`src/rtl/chunked_subtractor.sv`:
```
// chunked_subtractor: multi-cycle ripple-borrow subtractor, diff = A - B - bIn.
// Processes CHUNK bits per clock. The borrow is carried between chunks in a register.
//
// Ports:
//   clk, rstN          clock (rising edge), async active-low reset
//   A, B, bIn          minuend, subtrahend, borrow in
//   inValid/inReady    operand handshake (accepted only in IDLE)
//   diff               {borrow out, WIDTH-bit result}
//   outValid/outReady  result handshake (presented in DONE)
module chunked_subtractor #(
   parameter int WIDTH = 32,
   parameter int CHUNK = 8
) (
   input  logic             clk,
   input  logic             rstN,
   input  logic [WIDTH-1:0] A,
   input  logic [WIDTH-1:0] B,
   input  logic             bIn,
   input  logic             inValid,
   output logic             inReady,
   output logic [WIDTH:0]   diff,
   output logic             outValid,
   input  logic             outReady
);

   localparam int N  = WIDTH / CHUNK;
   localparam int IW = (N > 1) ? $clog2(N) : 1;

   typedef enum logic [1:0] {
      IDLE,
      RUN,
      DONE
   } state_t;

   state_t           state;
   state_t           state_d;
   logic [WIDTH-1:0] a_q;
   logic [WIDTH-1:0] b_q;
   logic             borrow;
   logic [IW-1:0]    idx;
   logic [CHUNK-1:0] a_ch;
   logic [CHUNK-1:0] b_ch;
   logic [CHUNK:0]   sub;
   logic             last;
   logic             accept;

   // One chunk of the ripple: the extra MSB of sub is the chunk borrow-out
   assign a_ch = a_q[idx*CHUNK +: CHUNK];
   assign b_ch = b_q[idx*CHUNK +: CHUNK];
   assign sub  = {1'b0, a_ch} - {1'b0, b_ch} - {{CHUNK{1'b0}}, borrow};
   assign last = (idx == IW'(N - 1));

   always_ff @(posedge clk or negedge rstN) begin
      if (!rstN) begin
         state <= IDLE;
      end else begin
         state <= state_d;
      end
   end

   always_comb begin
      state_d  = state;
      inReady  = 1'b0;
      outValid = 1'b0;
      accept   = 1'b0;
      unique case (state)
         IDLE: begin
            inReady = 1'b1;
            if (inValid) begin
               accept  = 1'b1;
               state_d = RUN;
            end
         end
         RUN: begin
            if (last) begin
               state_d = DONE;
            end
         end
         DONE: begin
            outValid = 1'b1;
            if (outReady) begin
               state_d = IDLE;
            end
         end
         default: begin
            state_d = IDLE;
         end
      endcase
   end

   // Operands are captured at accept so later input changes are harmless.
   // diff is only overwritten chunk by chunk while RUN is in progress.
   always_ff @(posedge clk or negedge rstN) begin
      if (!rstN) begin
         a_q    <= '0;
         b_q    <= '0;
         borrow <= 1'b0;
         idx    <= '0;
         diff   <= '0;
      end else if (accept) begin
         a_q    <= A;
         b_q    <= B;
         borrow <= bIn;
         idx    <= '0;
      end else if (state == RUN) begin
         diff[idx*CHUNK +: CHUNK] <= sub[CHUNK-1:0];
         borrow <= sub[CHUNK];
         idx    <= idx + IW'(1);
         if (last) begin
            diff[WIDTH] <= sub[CHUNK];
         end
      end
   end

endmodule

```
`config.mk`:
```
export PLATFORM = asap7
export DESIGN_NAME = chunked_subtractor
export DESIGN_NICKNAME = d
export VERILOG_FILES = /design/src/rtl/chunked_subtractor.sv
export SDC_FILE = /design/constraint.sdc
export NUM_CORES = 1
export LEC_CHECK = 0
export BUFFER_PORTS_ARGS = -buffer_cell BUFx4_ASAP7_75t_R
export CORE_AREA = 3 3 16.7 13.5
export CORNER = TC
export CTS_BUF_LIST = BUFx8_ASAP7_75t_R
export DETAILED_ROUTE_END_ITERATION = 10
export DIE_AREA = 0 0 19.7 16.5
export PLACE_DENSITY = 0.82
export SKIP_LAST_GASP = 1
export SLEW_MARGIN = 10
export SYNTH_ARGS = -nofsm -noshare
export SYNTH_HDL_FRONTEND = slang
export SYNTH_SLANG_ARGS = --single-unit
```
`constraint.sdc`:
```
# times in ps, capacitances in fF
create_clock -name clk -period 945 [get_ports clk]
set_clock_uncertainty 10 [all_clocks]
set_input_delay 189 -clock clk [delete_from_list [all_inputs] [get_ports clk]]
set_output_delay 189 -clock clk [all_outputs]
set_load 1 [all_outputs]
```
`asap7_excerpts/config.mk`:
```
# From asap7/config.mk (excerpt)
# A value set with ?= is a default, which the design's own settings replace.
export DONT_USE_CELLS          = *x1p*_ASAP7* *xp*_ASAP7*
export DONT_USE_CELLS          += SDF* ICG*
export IO_PLACER_H             ?= M4
export IO_PLACER_V             ?= M5
export PLACE_DENSITY ?= 0.60
export MIN_ROUTING_LAYER       ?= M2
export MIN_CLK_ROUTING_LAYER   ?= M4
export MAX_ROUTING_LAYER       ?= M7
```
`asap7_excerpts/tech.lef`:
```
# From asap7/lef/asap7_tech_1x_201209.lef (excerpt)
LAYER M1
  TYPE ROUTING ;
  DIRECTION VERTICAL ;
  PITCH 0.036 ;
  WIDTH 0.018 ;
END M1
LAYER M2
  TYPE ROUTING ;
  DIRECTION HORIZONTAL ;
  WIDTH 0.018 ;
  PITCH 0.045 0.036 ;
END M2
LAYER M3
  TYPE ROUTING ;
  DIRECTION VERTICAL ;
  PITCH 0.036 ;
  WIDTH 0.018 ;
END M3
LAYER M4
  TYPE ROUTING ;
  DIRECTION HORIZONTAL ;
  PITCH 0.048 ;
  WIDTH 0.024 ;
END M4
LAYER M5
  TYPE ROUTING ;
  DIRECTION VERTICAL ;
  PITCH 0.048 ;
  WIDTH 0.024 ;
END M5
LAYER M6
  TYPE ROUTING ;
  DIRECTION HORIZONTAL ;
  PITCH 0.064 ;
  WIDTH 0.032 ;
END M6
LAYER M7
  TYPE ROUTING ;
  DIRECTION VERTICAL ;
  PITCH 0.064 ;
  WIDTH 0.032 ;
  TYPE ROUTING ;
  DIRECTION VERTICAL ;
END M7
# From asap7/lef/asap7sc7p5t_28_R_1x_220121a.lef (excerpt)
SITE asap7sc7p5t
  CLASS CORE ;
  SIZE 0.054 BY 0.270 ;
END asap7sc7p5t
```
`asap7_excerpts/setRC.tcl`:
```
# From asap7/setRC.tcl (excerpt)
# kohm/um and fF/um, for estimates until the routed wires are extracted.
set_layer_rc -layer M2 -resistance 4.62311E-02 -capacitance 1.84542E-01
set_layer_rc -layer M3 -resistance 3.63251E-02 -capacitance 1.53955E-01
set_layer_rc -layer M4 -resistance 2.03083E-02 -capacitance 1.89434E-01
set_layer_rc -layer M5 -resistance 1.93005E-02 -capacitance 1.71593E-01
set_layer_rc -layer M6 -resistance 1.18619E-02 -capacitance 1.76146E-01
set_layer_rc -layer M7 -resistance 1.25311E-02 -capacitance 1.47030E-01
set_wire_rc -signal -resistance 3.23151E-02 -capacitance 1.73323E-01
set_wire_rc -clock -resistance 5.13971E-02 -capacitance 1.44549E-01
```
`asap7_excerpts/cells.lib`:
```
/* Parts of the Liberty data used for synthesis and timing (excerpt, values as in the source).
   Cells: for some kinds of gate, the type with the most instances after synthesis (run 1). It also
   covers part of the worst setup path after layout (run 1). Delay tables are given for some arcs of
   that path. Where several tables fit an arc's edges, the slowest sets its delay; tables that set
   no delay on this path are left out. Further tables are examples, with their first few index
   points only. Units and nominal conditions, the same in each file, are given once. Other cells,
   attributes and tables are omitted. */
/* asap7/lib/NLDM/asap7sc7p5t_AO_RVT_TT_nldm_211120.lib.gz */
library (asap7sc7p5t_AO_RVT_TT_nldm_211120) {
  delay_model : table_lookup;
  capacitive_load_unit (1,ff);
  leakage_power_unit : "1pW";
  time_unit : "1ps";
  voltage_unit : "1V";
  input_threshold_pct_fall : 50;
  input_threshold_pct_rise : 50;
  nom_temperature : 25;
  nom_voltage : 0.7;
  output_threshold_pct_fall : 50;
  output_threshold_pct_rise : 50;
  slew_lower_threshold_pct_fall : 10;
  slew_lower_threshold_pct_rise : 10;
  slew_upper_threshold_pct_fall : 90;
  slew_upper_threshold_pct_rise : 90;
  operating_conditions (PVT_0P7V_25C) {
    process : 1;
    temperature : 25;
    voltage : 0.7;
  }
  lu_table_template (delay_template_7x7_x1) {
    variable_1 : input_net_transition;
    variable_2 : total_output_net_capacitance;
  }
  power_lut_template (power_template_7x7_x1) {
    variable_1 : input_transition_time;
    variable_2 : total_output_net_capacitance;
  }
  cell (AO21x1_ASAP7_75t_R) {
    area : 0.08748;
    leakage_power () {
      value : 121.333;
    }
    pin (Y) {
      direction : output;
      function : "(A1 * A2) + (B)";
      max_capacitance : 46.08;
      timing () {
        related_pin : "B";
        timing_sense : positive_unate;
        timing_type : combinational;
        when : "(!A1 * A2)";
        cell_fall (delay_template_7x7_x1) {
          index_1 ("5, 10, 20, 40, 80, 160, 320");
          index_2 ("0.72, 1.44, 2.88, 5.76, 11.52, 23.04, 46.08");
          values ( \
            "20.81, 23.8612, 29.1279, 38.7999, 57.5879, 94.9455, 169.559", \
            "22.0584, 25.1099, 30.3734, 40.0511, 58.8442, 96.2096, 170.819", \
            "24.6174, 27.6486, 32.9208, 42.6057, 61.4042, 98.7667, 173.379", \
            "28.9417, 32.0751, 37.433, 47.1668, 65.987, 103.329, 177.942", \
            "35.149, 38.4277, 43.9538, 53.8348, 72.8262, 110.203, 184.794", \
            "44.1108, 47.6239, 53.3742, 63.4855, 82.4563, 120.003, 194.66", \
            "57.3373, 61.3034, 67.5283, 77.9373, 96.9572, 134.506, 209.271" \
          );
        }
      }
      internal_power () {
        related_pin : "B";
        when : "(!A1 * !A2)";
        rise_power (power_template_7x7_x1) {
          index_1 ("5, 10, 20");
          index_2 ("0.72, 1.44, 2.88");
          values ( \
            "0.101072, 0.105126, 0.108445", \
            "0.096912, 0.100737, 0.104178", \
            "0.092836, 0.0960597, 0.100402" \
          );
        }
      }
    }
    pin (A1) {
      direction : input;
      capacitance : 0.556025;
      rise_capacitance : 0.556025;
      fall_capacitance : 0.547479;
    }
    pin (A2) {
      direction : input;
      capacitance : 0.57002;
      rise_capacitance : 0.57002;
      fall_capacitance : 0.56961;
    }
    pin (B) {
      direction : input;
      capacitance : 0.570737;
      rise_capacitance : 0.56451;
      fall_capacitance : 0.570737;
    }
  }
}
/* asap7/lib/NLDM/asap7sc7p5t_INVBUF_RVT_TT_nldm_220122.lib.gz */
library (asap7sc7p5t_INVBUF_RVT_TT_nldm_211120) {
  cell (INVx1_ASAP7_75t_R) {
    area : 0.04374;
    leakage_power () {
      value : 51.1588;
    }
    pin (Y) {
      direction : output;
      function : "!A";
      max_capacitance : 46.08;
    }
    pin (A) {
      direction : input;
      capacitance : 0.619928;
      rise_capacitance : 0.619928;
      fall_capacitance : 0.619647;
    }
  }
}
/* asap7/lib/NLDM/asap7sc7p5t_SEQ_RVT_TT_nldm_220123.lib */
library (asap7sc7p5t_SEQ_RVT_TT_nldm_220123) {
  power_lut_template (passive_power_template_7x1) {
    variable_1 : input_transition_time;
  }
  cell (DFFASRHQNx1_ASAP7_75t_R) {
    area : 0.37908;
    leakage_power () {
      value : 288.555;
    }
    pin (QN) {
      direction : output;
      function : "IQN";
      max_capacitance : 46.08;
    }
    pin (CLK) {
      direction : input;
      capacitance : 0.462899;
      rise_capacitance : 0.462899;
      fall_capacitance : 0.461096;
      internal_power () {
        when : "(!D * !RESETN * !SETN * !QN)";
        rise_power (passive_power_template_7x1) {
          index_1 ("5, 10, 20");
          values ( \
            "0.267014, 0.264108, 0.259228" \
          );
        }
      }
    }
    pin (D) {
      direction : input;
      capacitance : 0.561679;
      rise_capacitance : 0.561679;
      fall_capacitance : 0.558755;
    }
    pin (RESETN) {
      direction : input;
      capacitance : 0.73979;
      rise_capacitance : 0.73979;
      fall_capacitance : 0.737324;
    }
    pin (SETN) {
      direction : input;
      capacitance : 1.07945;
      rise_capacitance : 1.07724;
      fall_capacitance : 1.07945;
    }
    ff (IQN,IQNN) {
      clear : "!SETN";
      clocked_on : "CLK";
      next_state : "!D";
      preset : "!RESETN";
    }
  }
}
/* asap7/lib/NLDM/asap7sc7p5t_SIMPLE_RVT_TT_nldm_211120.lib.gz */
library (asap7sc7p5t_SIMPLE_RVT_TT_nldm_211120) {
  lu_table_template (delay_template_7x7_x1) {
    variable_1 : input_net_transition;
    variable_2 : total_output_net_capacitance;
  }
  cell (MAJx2_ASAP7_75t_R) {
    area : 0.13122;
    pin (Y) {
      direction : output;
      function : "(A * B) + (A * C) + (B * C)";
      max_capacitance : 92.16;
      timing () {
        related_pin : "A";
        timing_sense : positive_unate;
        timing_type : combinational;
        when : "(!B * C)";
        cell_rise (delay_template_7x7_x1) {
          index_1 ("5, 10, 20, 40, 80, 160, 320");
          index_2 ("1.44, 2.88, 5.76, 11.52, 23.04, 46.08, 92.16");
          values ( \
            "22.1185, 25.8456, 32.2865, 44.1157, 67.1063, 112.77, 203.937", \
            "23.609, 27.3415, 33.7751, 45.6135, 68.6005, 114.263, 205.44", \
            "26.8629, 30.5746, 37.0396, 48.8872, 71.8342, 117.501, 208.669", \
            "32.4749, 36.237, 42.7156, 54.5546, 77.5628, 123.245, 214.423", \
            "40.2541, 43.9764, 50.5233, 62.622, 85.7411, 131.4, 222.586", \
            "50.8116, 54.8214, 61.4201, 73.3268, 96.4754, 142.489, 233.673", \
            "63.945, 68.4556, 75.502, 87.5261, 110.446, 156.228, 247.67" \
          );
        }
      }
    }
    pin (A) {
      direction : input;
      capacitance : 0.597618;
      rise_capacitance : 0.597254;
      fall_capacitance : 0.597618;
    }
    pin (B) {
      direction : input;
      capacitance : 1.12771;
      rise_capacitance : 1.11877;
      fall_capacitance : 1.12771;
    }
    pin (C) {
      direction : input;
      capacitance : 0.95901;
      rise_capacitance : 0.95901;
      fall_capacitance : 0.958178;
    }
  }
  cell (NAND2x1_ASAP7_75t_R) {
    area : 0.08748;
    leakage_power () {
      value : 91.2355;
    }
    pin (Y) {
      direction : output;
      function : "(!A) + (!B)";
      max_capacitance : 46.08;
    }
    pin (A) {
      direction : input;
      capacitance : 0.990183;
      rise_capacitance : 0.990183;
      fall_capacitance : 0.953971;
    }
    pin (B) {
      direction : input;
      capacitance : 0.990331;
      rise_capacitance : 0.988843;
      fall_capacitance : 0.990331;
    }
  }
  cell (NOR2x1_ASAP7_75t_R) {
    area : 0.08748;
    leakage_power () {
      value : 82.0628;
    }
    pin (Y) {
      direction : output;
      function : "(!A * !B)";
      max_capacitance : 46.08;
    }
    pin (A) {
      direction : input;
      capacitance : 1.00136;
      rise_capacitance : 0.963743;
      fall_capacitance : 1.00136;
    }
    pin (B) {
      direction : input;
      capacitance : 1.01718;
      rise_capacitance : 1.01718;
      fall_capacitance : 1.01471;
    }
  }
}
```
== Cells and area after synthesis (run 1), for the excerpt's cell types ==
Cells by type
  DFFASRHQNx1: count 102, area 38.666 um^2
  AO21x1: count 96, area 8.398 um^2
  NOR2x1: count 68, area 5.949 um^2
  INVx1: count 55, area 2.406 um^2
  NAND2x1: count 29, area 2.537 um^2
  MAJx2: count 1, area 0.131 um^2
  other types (29): count 178, area 21.622 um^2
  all cells: count 529, area 79.709 um^2

== Worst setup path after layout (run 1), arc by arc ==
With extracted wires. A load is pins plus wire; the timer also models wire resistance, so a delay can differ from the table's value at that load.
Start of the path
  kind: register -> register
  launch clock arrival: 55.7 ps
Arcs
  DFFASRHQNx1: timing arc CLK to QN, transitions rise to fall, input wire delay 0.0 ps, input transition 21.0 ps, load capacitance 18.56 fF, cell delay 130.2 ps
  BUFx3: timing arc A to Y, transitions fall to fall, input wire delay 1.9 ps, input transition 146.2 ps, load capacitance 20.54 fF, cell delay 68.1 ps
  AND2x2: timing arc B to Y, transitions fall to fall, input wire delay 3.6 ps, input transition 59.4 ps, load capacitance 0.65 fF, cell delay 33.4 ps
  AO21x1: timing arc B to Y, transitions fall to fall, input wire delay 0.1 ps, input transition 9.2 ps, load capacitance 0.68 fF, cell delay 21.7 ps
  OR2x2: timing arc B to Y, transitions fall to fall, input wire delay 0.1 ps, input transition 10.9 ps, load capacitance 0.68 fF, cell delay 22.6 ps
  OA21x2: timing arc B to Y, transitions fall to fall, input wire delay 0.1 ps, input transition 10.3 ps, load capacitance 2.08 fF, cell delay 20.1 ps
  FAx1: timing arc B to CON, transitions fall to rise, input wire delay 0.1 ps, input transition 15.8 ps, load capacitance 0.68 fF, cell delay 23.6 ps
  INVx1: timing arc A to Y, transitions rise to fall, input wire delay 0.0 ps, input transition 36.8 ps, load capacitance 2.03 fF, cell delay 19.7 ps
  FAx1: timing arc B to CON, transitions fall to rise, input wire delay 0.1 ps, input transition 22.8 ps, load capacitance 2.02 fF, cell delay 36.4 ps
  MAJx2: timing arc A to Y, transitions rise to rise, input wire delay 0.4 ps, input transition 54.2 ps, load capacitance 4.31 fF, cell delay 41.9 ps
  AO32x1: timing arc B1 to Y, transitions rise to rise, input wire delay 0.9 ps, input transition 27.0 ps, load capacitance 1.23 fF, cell delay 32.2 ps
  AND2x2: timing arc A to Y, transitions rise to rise, input wire delay 0.1 ps, input transition 18.7 ps, load capacitance 4.61 fF, cell delay 30.0 ps
  INVx1: timing arc A to Y, transitions rise to fall, input wire delay 0.5 ps, input transition 26.3 ps, load capacitance 2.04 fF, cell delay 17.1 ps
  FAx1: timing arc B to SN, transitions fall to fall, input wire delay 0.0 ps, input transition 20.0 ps, load capacitance 1.96 fF, cell delay 64.5 ps
  INVx1: timing arc A to Y, transitions fall to rise, input wire delay 0.2 ps, input transition 62.1 ps, load capacitance 1.84 fF, cell delay 27.3 ps
  OA21x2: timing arc A1 to Y, transitions rise to rise, input wire delay 0.1 ps, input transition 32.2 ps, load capacitance 0.74 fF, cell delay 27.5 ps
At the end point
  data arrival time: 680.2 ps
  data required time: 974.2 ps
  slack: 294.1 ps

==> reports/metrics.csv, run 1 <==
stage;metric;value;unit
clocking;clock tree sinks;102;
clocking;# Post-CTS Setup Buffers;0;
critical_path;critical path data required time;974;ps
flow_run;number of max-cap violations;0;
routing;DRT antenna net count;0;
synth;flops & latches, synth;102;
floorplanning;starting utilization of the core area;56.9;%
clocking;htree depth;3;
placement;HPWL after detailed placement;1390;um
synth;main area contributors after synthesis;DFFASRHQNx1 49%, AO21x1 11%, NOR2x1 7.5%, AO211x2 5.0%, OA21x2 3.6%;
placement;PortBufs;103;
synth;post-synth top area cell;DFFASRHQNx1;
layout;fraction of layout cells with a size suffix above 1;32.5;%
layout;Post-Layout Inst Area;97.0;um2
critical_path;CP endpoint kind;register;
critical_path;Startpoint Class;register;
timing;max-slew violations;0;
synth;Primary FF master, synth;DFFASRHQNx1;
routing;final WL;1830;um
clocking;CTS tree;done;
clocking;Worst-Skew Late Latency;58;ps
placement;GP Congestion;0.576;
status;status;complete, no violations;
timing;Worst slew margin;4.38;%
timing;period utilization;68.9;%
placement;placed cell areas;94.4;um2
layout;FILL cells;724;
min_path;Hold Crit Class;reg -> reg;
floorplanning;core area;140;um2
timing;min cycle time layout;651;ps
routing;WL M4;247;um
floorplanning;chip width;19.7;um
clocking;post_cts resized;0;
synth;Yosys cell types;35;
synth;synthesized area per cell;0.151;um2
clocking;hold_buf cts;0;
timing;Final setup viols;0;
floorplanning;number of I/O pins;104;
global_route;via count of the first global-routing pass;4979;
routing;1st-iter DRT viols;194;
timing;Max Clock Freq;1540;MHz
synth;Synthesis Warnings;1;
routing;M2 WL;642;um
clocking;Clock Tree Root;BUFx8;
timing;RSZ-0062 raised after global routing;no;
synth;post-synth top area share;48.5;%
routing;vias per cell;6.86;
global_route;largest net degree at the start of global routing;132;
clocking;CTS max path bufs;2;
routing;DR WL M3;831;um
global_route;global route overflow;0;
routing;wire per inst;2.30;um
routing;DR vias;5454;
routing;1st-pass router iterations;4;
synth;synthesized cell area;79.7;um2
routing;DRC;0;
critical_path;Critical Path AT;680;ps
timing;Final TNS setup;0;ps
global_route;global-route wire length before repair;2790;um
critical_path;CP max FO;27;
synth;Mapped Cells;529;
global_route;overall routing resource usage;6.82;%
floorplanning;row count;38;
floorplanning;die height;16.5;um
clocking;clock-pin slew on the worst setup and hold paths;21;ps
synth;Async SR Flop Fraction;100;%
synth;register area share after synthesis;48.5;%
clocking;total CTS buffers;9;
layout;Antenna Cells;0;
layout;area grow syn2layout;21.7;%
layout;final net count;786;
floorplanning;Die ar.;325;um2
critical_path;kind of critical path;reg -> reg;
timing;final hold violation count;0;
timing;Slew @ Worst Pin;306;ps
-- Yosys cell counts (3+ instances only) --
master and count:
AND2x2 24, AND3x1 5, AO211x2 17, AO21x1 96
AO32x1 3, AOI211x1 10, BUFx2 27, BUFx6f 4
DFFASRHQNx1 102, FAx1 3, INVx1 55, NAND2x1 29
NOR2x1 68, OA211x2 18, OA21x2 28, OA31x2 4
OAI21x1 3, OR2x2 8, OR3x1 3, XNOR2x2 5
-- placed cells by master, fill, tap and decap left out, types with 17 or more instances in the layout --
cell type / Yosys / routed
TIEHIx1: 1 / 102
AND2x2: 24 / 24
OA21x2: 28 / 28
NOR2x1: 68 / 68
BUFx4: 0 / 103
OA211x2: 18 / 18
DFFASRHQNx1: 102 / 102
AO211x2: 17 / 17
INVx1: 55 / 55
AO21x1: 96 / 96
NAND2x1: 29 / 29
-- critical path: stages, from the launching register on --
cell	delay, ps
DFFASRHQNx1	130
BUFx3	68
AND2x2	33
AO21x1	22
OR2x2	23
OA21x2	20
FAx1	24
INVx1	20
FAx1	36
MAJx2	42
AO32x1	32
AND2x2	30
INVx1	17
FAx1	64
INVx1	27
OA21x2	27
-- through the flow --
| stage | instances | setup slack [ps] | util (%) | hold WS [ps] |
|---|---|---|---|---|
| floorplan | 630 | 371 | - | 59.0 |
| global placement | 779 | 314 | 67.4 | 59.9 |
| detailed placement | 779 | 302 | 67.4 | 59.6 |
| CTS | 795 | 299 | 69.2 | 59.6 |
| global route | 795 | 267 | 69.2 | 62.6 |
| finish | 795 | 294 | 69.2 | 59.9 |
-- per-layer routing --
| metal | track usage [%] | vias to the layer above |
|---|---|---|
| M1 | - | 2017 |
| M2 | 14.6 | 2969 |
| M3 | 12.3 | 377 |
| M4 | 4.14 | 89 |
| M5 | 2.56 | 2 |
| M6 | 0 | 0 |
| M7 | 0 | - |
-- cell type report --
cell class | count | area (um2) | area share (%)
Inverter | 58 | 2.67 | 2.75
Sequential cell | 102 | 38.7 | 39.9
Tap cell | 76 | 2.22 | 2.29
Clock inverter | 7 | 0.991 | 1.02
Tie cell | 102 | 4.46 | 4.60
Clock buffer | 9 | 1.57 | 1.62
Multi-Input combinational cell | 335 | 35.6 | 36.7
Timing Repair Buffer | 106 | 10.8 | 11.2
-- final timing paths --
path                       depth (start not counted)       end     start  slack [ps]
min                                                2  diff[10]  diff[10]          60
max                                               15  diff[14]    idx[0]         294
max reg2reg                                       15  diff[14]    idx[0]         294
max in group asynchronous                          1    borrow      rstN         699
min in group asynchronous                          1   b_q[21]      rstN         159
min reg2reg                                        2  diff[10]  diff[10]          60
-- cells by family after synthesis --
group / synth area share [%]
buffers and inverters: 6.80
AOI/OAI and AO/OA: 26.6
DFF: 48.5
other: 0.0549
adders and majority gates: 0.933
and+or+nand+nor: 15.7
xor gates and xnor gates: 1.41
-- state kept, by name, summed over array words and instances, names as in the netlist --
name,flops
diff,33
a_q,32
b_q,32
idx,2
state,2
borrow,1
Power of run 1 is left out: the tool's default activity adds up to more than one toggle a clock period on the data nets, which glitch-free logic cannot reach.
==> run 2, diff against run 1 <==
- clock period: 945 -> 621 ps (I/O delays scaled with it)
==> reports/metrics.csv, run 2 (synthesis gave the netlist of run 1 again) <==
stage;metric;value;unit;change
status;status;complete, no violations;;
floorplanning;die height;16.5;um;unchanged
layout;commonest non-fill, non-tap cell in the layout;BUFx4;;
routing;final WL;1830;um;+0.38%
layout;commonest non-fill, non-tap cells in the layout;103 x BUFx4, 102 x DFFASRHQNx1, 102 x TIEHIx1;;
timing;Slew @ Worst Pin;228;ps;-78.4 ps
clocking;hold_buf cts;0;;unchanged
critical_path;Top delay family on crit path;adder cells;;
flow_run;number of max-cap violations;0;;unchanged
global_route;M4 Use GR;4.15;%;+0.012 points
critical_path;critical path's slowest cell;DFFASRHQNx1;;
timing;final hold violation count;0;;unchanged
clocking;clock-pin slew on the worst setup and hold paths;20;ps;about the same
critical_path;delay of the slowest critical-path stage;95;ps;-35 ps
timing;min cycle time layout;589;ps;-62.1 ps
timing;RSZ-0062 raised after global routing;no;;
layout;Largest regs;diff: 33 flops, a_q: 32 flops, b_q: 32 flops;;
layout;fraction of layout cells with a size suffix above 1;32.9;%;+0.37 points
timing;period utilization;94.8;%;+26 points
routing;1st-iter DRT viols;132;;-32%
timing;Worst slew margin;28.9;%;+25 points
global_route;M3 Track Usage GR;12.5;%;+0.18 points
clocking;Clock Tree Root;BUFx8;;
routing;1st-pass router iterations;4;;unchanged
timing;max-slew violations;0;;unchanged
global_route;overall routing resource usage;6.84;%;+0.019 points
placement;HPWL after detailed placement;1430;um;+2.5%
layout;Most flops, register;diff;;
routing;vias per cell;6.96;;+1.5%
timing;Final TNS setup;0;ps;unchanged
clocking;CTS max path bufs;2;;unchanged
floorplanning;row count;38;;unchanged
critical_path;kind of critical path;reg -> reg;;
global_route;GRT Max-Usage Layer;M2;;
floorplanning;core area;140;um2;unchanged
min_path;Hold Crit Class;reg -> reg;;
clocking;htree depth;3;;unchanged
global_route;global route overflow;0;;unchanged
floorplanning;Die ar.;325;um2;unchanged
placement;PortBufs;103;;unchanged
global_route;largest net degree at the start of global routing;84;;-36%
layout;Post-Layout Inst Area;97.4;um2;+0.39%
critical_path;crit path buf inv count;4;;unchanged
routing;DRC;0;;unchanged
clocking;CTS tree;done;;
clocking;# Post-CTS Setup Buffers;0;;unchanged
layout;FILL cells;713;;-1.5%
clocking;Worst-Skew Late Latency;57;ps;about the same
critical_path;CP max FO;41;;+52%
routing;wire per inst;2.29;um;-0.12%
layout;Antenna Cells;0;;unchanged
floorplanning;chip width;19.7;um;unchanged
global_route;M2 Resource Use GR;14.6;%;about the same
floorplanning;starting utilization of the core area;56.9;%;unchanged
clocking;clock tree sinks;102;;unchanged
layout;area grow syn2layout;22.2;%;
critical_path;Critical Path AT;617;ps;-63 ps
layout;max FFs per register;33;;unchanged
placement;placed cell areas;94.9;um2;+0.49%
routing;DRT antenna net count;0;;unchanged
floorplanning;number of I/O pins;104;;unchanged
layout;register area;38.7;um2;unchanged
critical_path;Startpoint Class;register;;
layout;final net count;790;;+0.51%
placement;GP Congestion;0.559;;-2.9%
critical_path;CP endpoint kind;register;;
timing;Max Clock Freq;1700;MHz;+11%
global_route;via count of the first global-routing pass;5083;;+2.1%
layout;Multi-input gate area;35.6;um2;unchanged
global_route;global-route wire length before repair;2810;um;+0.86%
routing;DR vias;5561;;+2.0%
timing;Final setup viols;0;;unchanged
critical_path;flop-to-flop setup slack;32;ps;-262 ps
clocking;total CTS buffers;9;;unchanged
clocking;post_cts resized;0;;unchanged
critical_path;critical path data required time;650;ps;-325 ps
critical_path;critical path, cell by cell;BUFx6f > AND2x2 > AO21x1 > OA21x2 > FAx1 > INVx1 > FAx1 > MAJx2 > AO32x1 > AND2x2 > INVx1 > FAx1 > INVx1 > OA21x2;;
[run 2: changes by cell type in the layout (fill, tap and decap cells not counted), sizes merged]
cell / previous run / this run
BUF: 115 / 119
[run 2: worst paths after layout]
kind                            startpoint  endpoint  cells after the start
worst max-delay path                idx[0]  diff[30]                     14
worst max register to register      idx[0]  diff[30]                     14
worst min-delay path              diff[26]  diff[26]                      2
min in group asynchronous             rstN   b_q[25]                      1
worst min register to register    diff[26]  diff[26]                      2
max in group asynchronous             rstN  diff[14]                      2
[run 2: through the flow]
step,setup slack [ps],utilization [%],instances,hold WS [ps]
after detailed placement,48.9,67.7,783,60.9
after CTS,44.2,69.5,799,60.7
after global routing,15.0,69.5,799,62.6
final,32.1,69.5,799,61.0
after global placement,59.4,67.7,783,59.9
after floorplan,47.4,-,630,59.0
[run 2: cell type report]
cell class | instances | area share (%)
well taps | 76 | 2.28
clock buffers | 9 | 1.62
multi-input cells | 335 | 36.5
flip-flops and latches | 102 | 39.7
inverters | 58 | 2.74
repair buffers | 110 | 11.6
tie cells | 102 | 4.58
clock inverters | 7 | 0.928
[run 2: layer usage]
metal  vias to the layer above  wire length, um
M5                           2              115
M6                           0                0
M4                          82              275
M3                         444              810
M2                        3008              630
M1                        2025                -
M7                           -                0
[run 2: worst register-to-register path, stage by stage (launching register included)]
cell	delay, ps
DFFASRHQNx1	95
BUFx6f	47
AND2x2	48
AO21x1	22
OA21x2	27
FAx1	23
INVx1	20
FAx1	35
MAJx2	40
AO32x1	31
AND2x2	30
INVx1	17
FAx1	66
INVx1	30
OA21x2	29
Power of run 2 is left out for the same reason.
==> run 3, diff against run 2 <==
- CORE_AREA: 3 3 16.7 13.5 -> 3 3 16.6 13.4
- DIE_AREA: 0 0 19.7 16.5 -> 0 0 19.6 16.4
- PLACE_DENSITY: 0.82 -> 0.83
==> reports/metrics.csv, run 3 (synthesis gave the netlist of run 1 again) <==
stage;metric;value;unit;change
clocking;post_cts resized;0;;unchanged
layout;Most flops, register;diff;;
global_route;global-route wire length before repair;2710;um;-3.5%
routing;M2 WL;623;um;-1.1%
timing;Final setup viols;0;;unchanged
routing;final WL;1790;um;-2.5%
timing;max-slew violations;0;;unchanged
layout;fraction of layout cells with a size suffix above 1;32.7;%;-0.19 points
layout;commonest non-fill, non-tap cells in the layout;103 x BUFx4, 102 x DFFASRHQNx1, 102 x TIEHIx1;;
clocking;total CTS buffers;9;;unchanged
floorplanning;core area;135;um2;-3.4%
layout;Antenna Cells;0;;unchanged
layout;Largest regs;diff: 33 flops, a_q: 32 flops, b_q: 32 flops;;
clocking;clock-pin slew on the worst setup and hold paths;21;ps;about the same
placement;PortBufs;103;;unchanged
timing;Max Clock Freq;1750;MHz;+2.8%
timing;RSZ-0062 raised after global routing;no;;
flow_run;number of max-cap violations;0;;unchanged
global_route;global route overflow;0;;unchanged
routing;1st-iter DRT viols;176;;+33%
timing;Worst slew margin;15.8;%;-13 points
critical_path;kind of critical path;reg -> reg;;
timing;period utilization;92.3;%;-2.6 points
routing;1st-pass router iterations;4;;unchanged
layout;max FFs per register;33;;unchanged
floorplanning;chip width;19.6;um;-0.51%
floorplanning;Die ar.;321;um2;-1.1%
clocking;clock tree sinks;102;;unchanged
floorplanning;row count;37;;-2.6%
clocking;hold_buf cts;0;;unchanged
floorplanning;die height;16.4;um;-0.61%
critical_path;CP endpoint kind;register;;
layout;commonest non-fill, non-tap cell in the layout;BUFx4;;
routing;DRT antenna net count;0;;unchanged
min_path;Hold Crit Class;reg -> reg;;
placement;GP Congestion;0.572;;+2.3%
timing;final hold violation count;0;;unchanged
clocking;Worst-Skew Late Latency;57;ps;about the same
clocking;Clock Tree Root;BUFx8;;
routing;wire per inst;2.25;um;-2.0%
clocking;# Post-CTS Setup Buffers;0;;unchanged
clocking;htree depth;3;;unchanged
layout;final net count;788;;-0.25%
global_route;largest net degree at the start of global routing;132;;+57%
floorplanning;starting utilization of the core area;58.9;%;+2.0 points
routing;WL M4;276;um;+0.36%
floorplanning;number of I/O pins;104;;unchanged
placement;HPWL after detailed placement;1380;um;-3.3%
clocking;CTS tree;done;;
critical_path;CP max FO;20;;-51%
layout;area grow syn2layout;22.0;%;
critical_path;Startpoint Class;register;;
critical_path;Critical Path AT;602;ps;-15 ps
status;status;complete, no violations;;
layout;Multi-input gate area;35.6;um2;unchanged
layout;register area;38.7;um2;unchanged
global_route;via count of the first global-routing pass;4936;;-2.9%
timing;min cycle time layout;573;ps;-15.9 ps
routing;vias per cell;6.97;;+0.21%
routing;DR vias;5545;;-0.29%
routing;DRC;0;;unchanged
critical_path;critical path data required time;650;ps;about the same
clocking;CTS max path bufs;2;;unchanged
routing;DR WL M3;775;um;-4.3%
global_route;overall routing resource usage;6.66;%;-0.18 points
layout;FILL cells;691;;-3.1%
timing;Final TNS setup;0;ps;unchanged
timing;Slew @ Worst Pin;269;ps;+41.8 ps
run 3: per-stage QoR:
step | hold slack (ps) | std cells | cell area [um2] | worst slack, ps | util [%]
global placement | 59.8 | 779 | 94.6 | 61.2 | 69.9
detailed placement | 61.4 | 779 | 94.6 | 51.5 | 69.9
global route | 62.7 | 795 | 97.2 | 29.6 | 71.8
CTS | 61.4 | 795 | 97.2 | 48.5 | 71.8
finish | 61.3 | 795 | 97.2 | 48.0 | 71.8
floorplan | 59.0 | 630 | 84.1 | 47.4 | -
run 3: routing by layer:
layer / vias to the layer above / share of wire (%) / GRT usage (%)
M3: 428 / 43 / 11.8
M4: 85 / 15 / 4.25
M1: 2021 / - / -
M5: 6 / 6.2 / 2.70
M7: - / 0 / 0
M2: 3005 / 35 / 14.2
M6: 0 / 0 / 0
run 3: final timing paths:
kind                                from  slack [ps]  depth (start not counted)  endpoint
max in group asynchronous           rstN         438                          1   b_q[11]
worst max-delay path              idx[0]          48                         14  diff[31]
worst min-delay path            diff[10]          61                          2  diff[10]
worst min register to register  diff[10]          61                          2  diff[10]
worst max register to register    idx[0]          48                         14  diff[31]
min in group asynchronous           rstN          93                          1    b_q[9]
run 3: critical path: stages, from the launching register on:
cell and delay [ps]:
DFFASRHQNx1 105, BUFx3 55, OA211x2 41, AO21x1 26, FAx1 22, INVx1 20, FAx1 35, MAJx2 41
AO32x1 31, AND2x2 30, INVx1 17, FAx1 27, XOR2x2 33, XNOR2x2 33, OA21x2 24
run 3: cell type report:
| cell class | instances | share of cell area (%) |
|---|---|---|
| Sequential cell | 102 | 39.8 |
| Tie cell | 102 | 4.59 |
| Tap cell | 74 | 2.22 |
| Timing Repair Buffer | 108 | 11.4 |
| Clock inverter | 6 | 0.900 |
| Inverter | 58 | 2.74 |
| Multi-Input combinational cell | 335 | 36.6 |
| Clock buffer | 10 | 1.80 |
Power of run 3 is left out for the same reason.
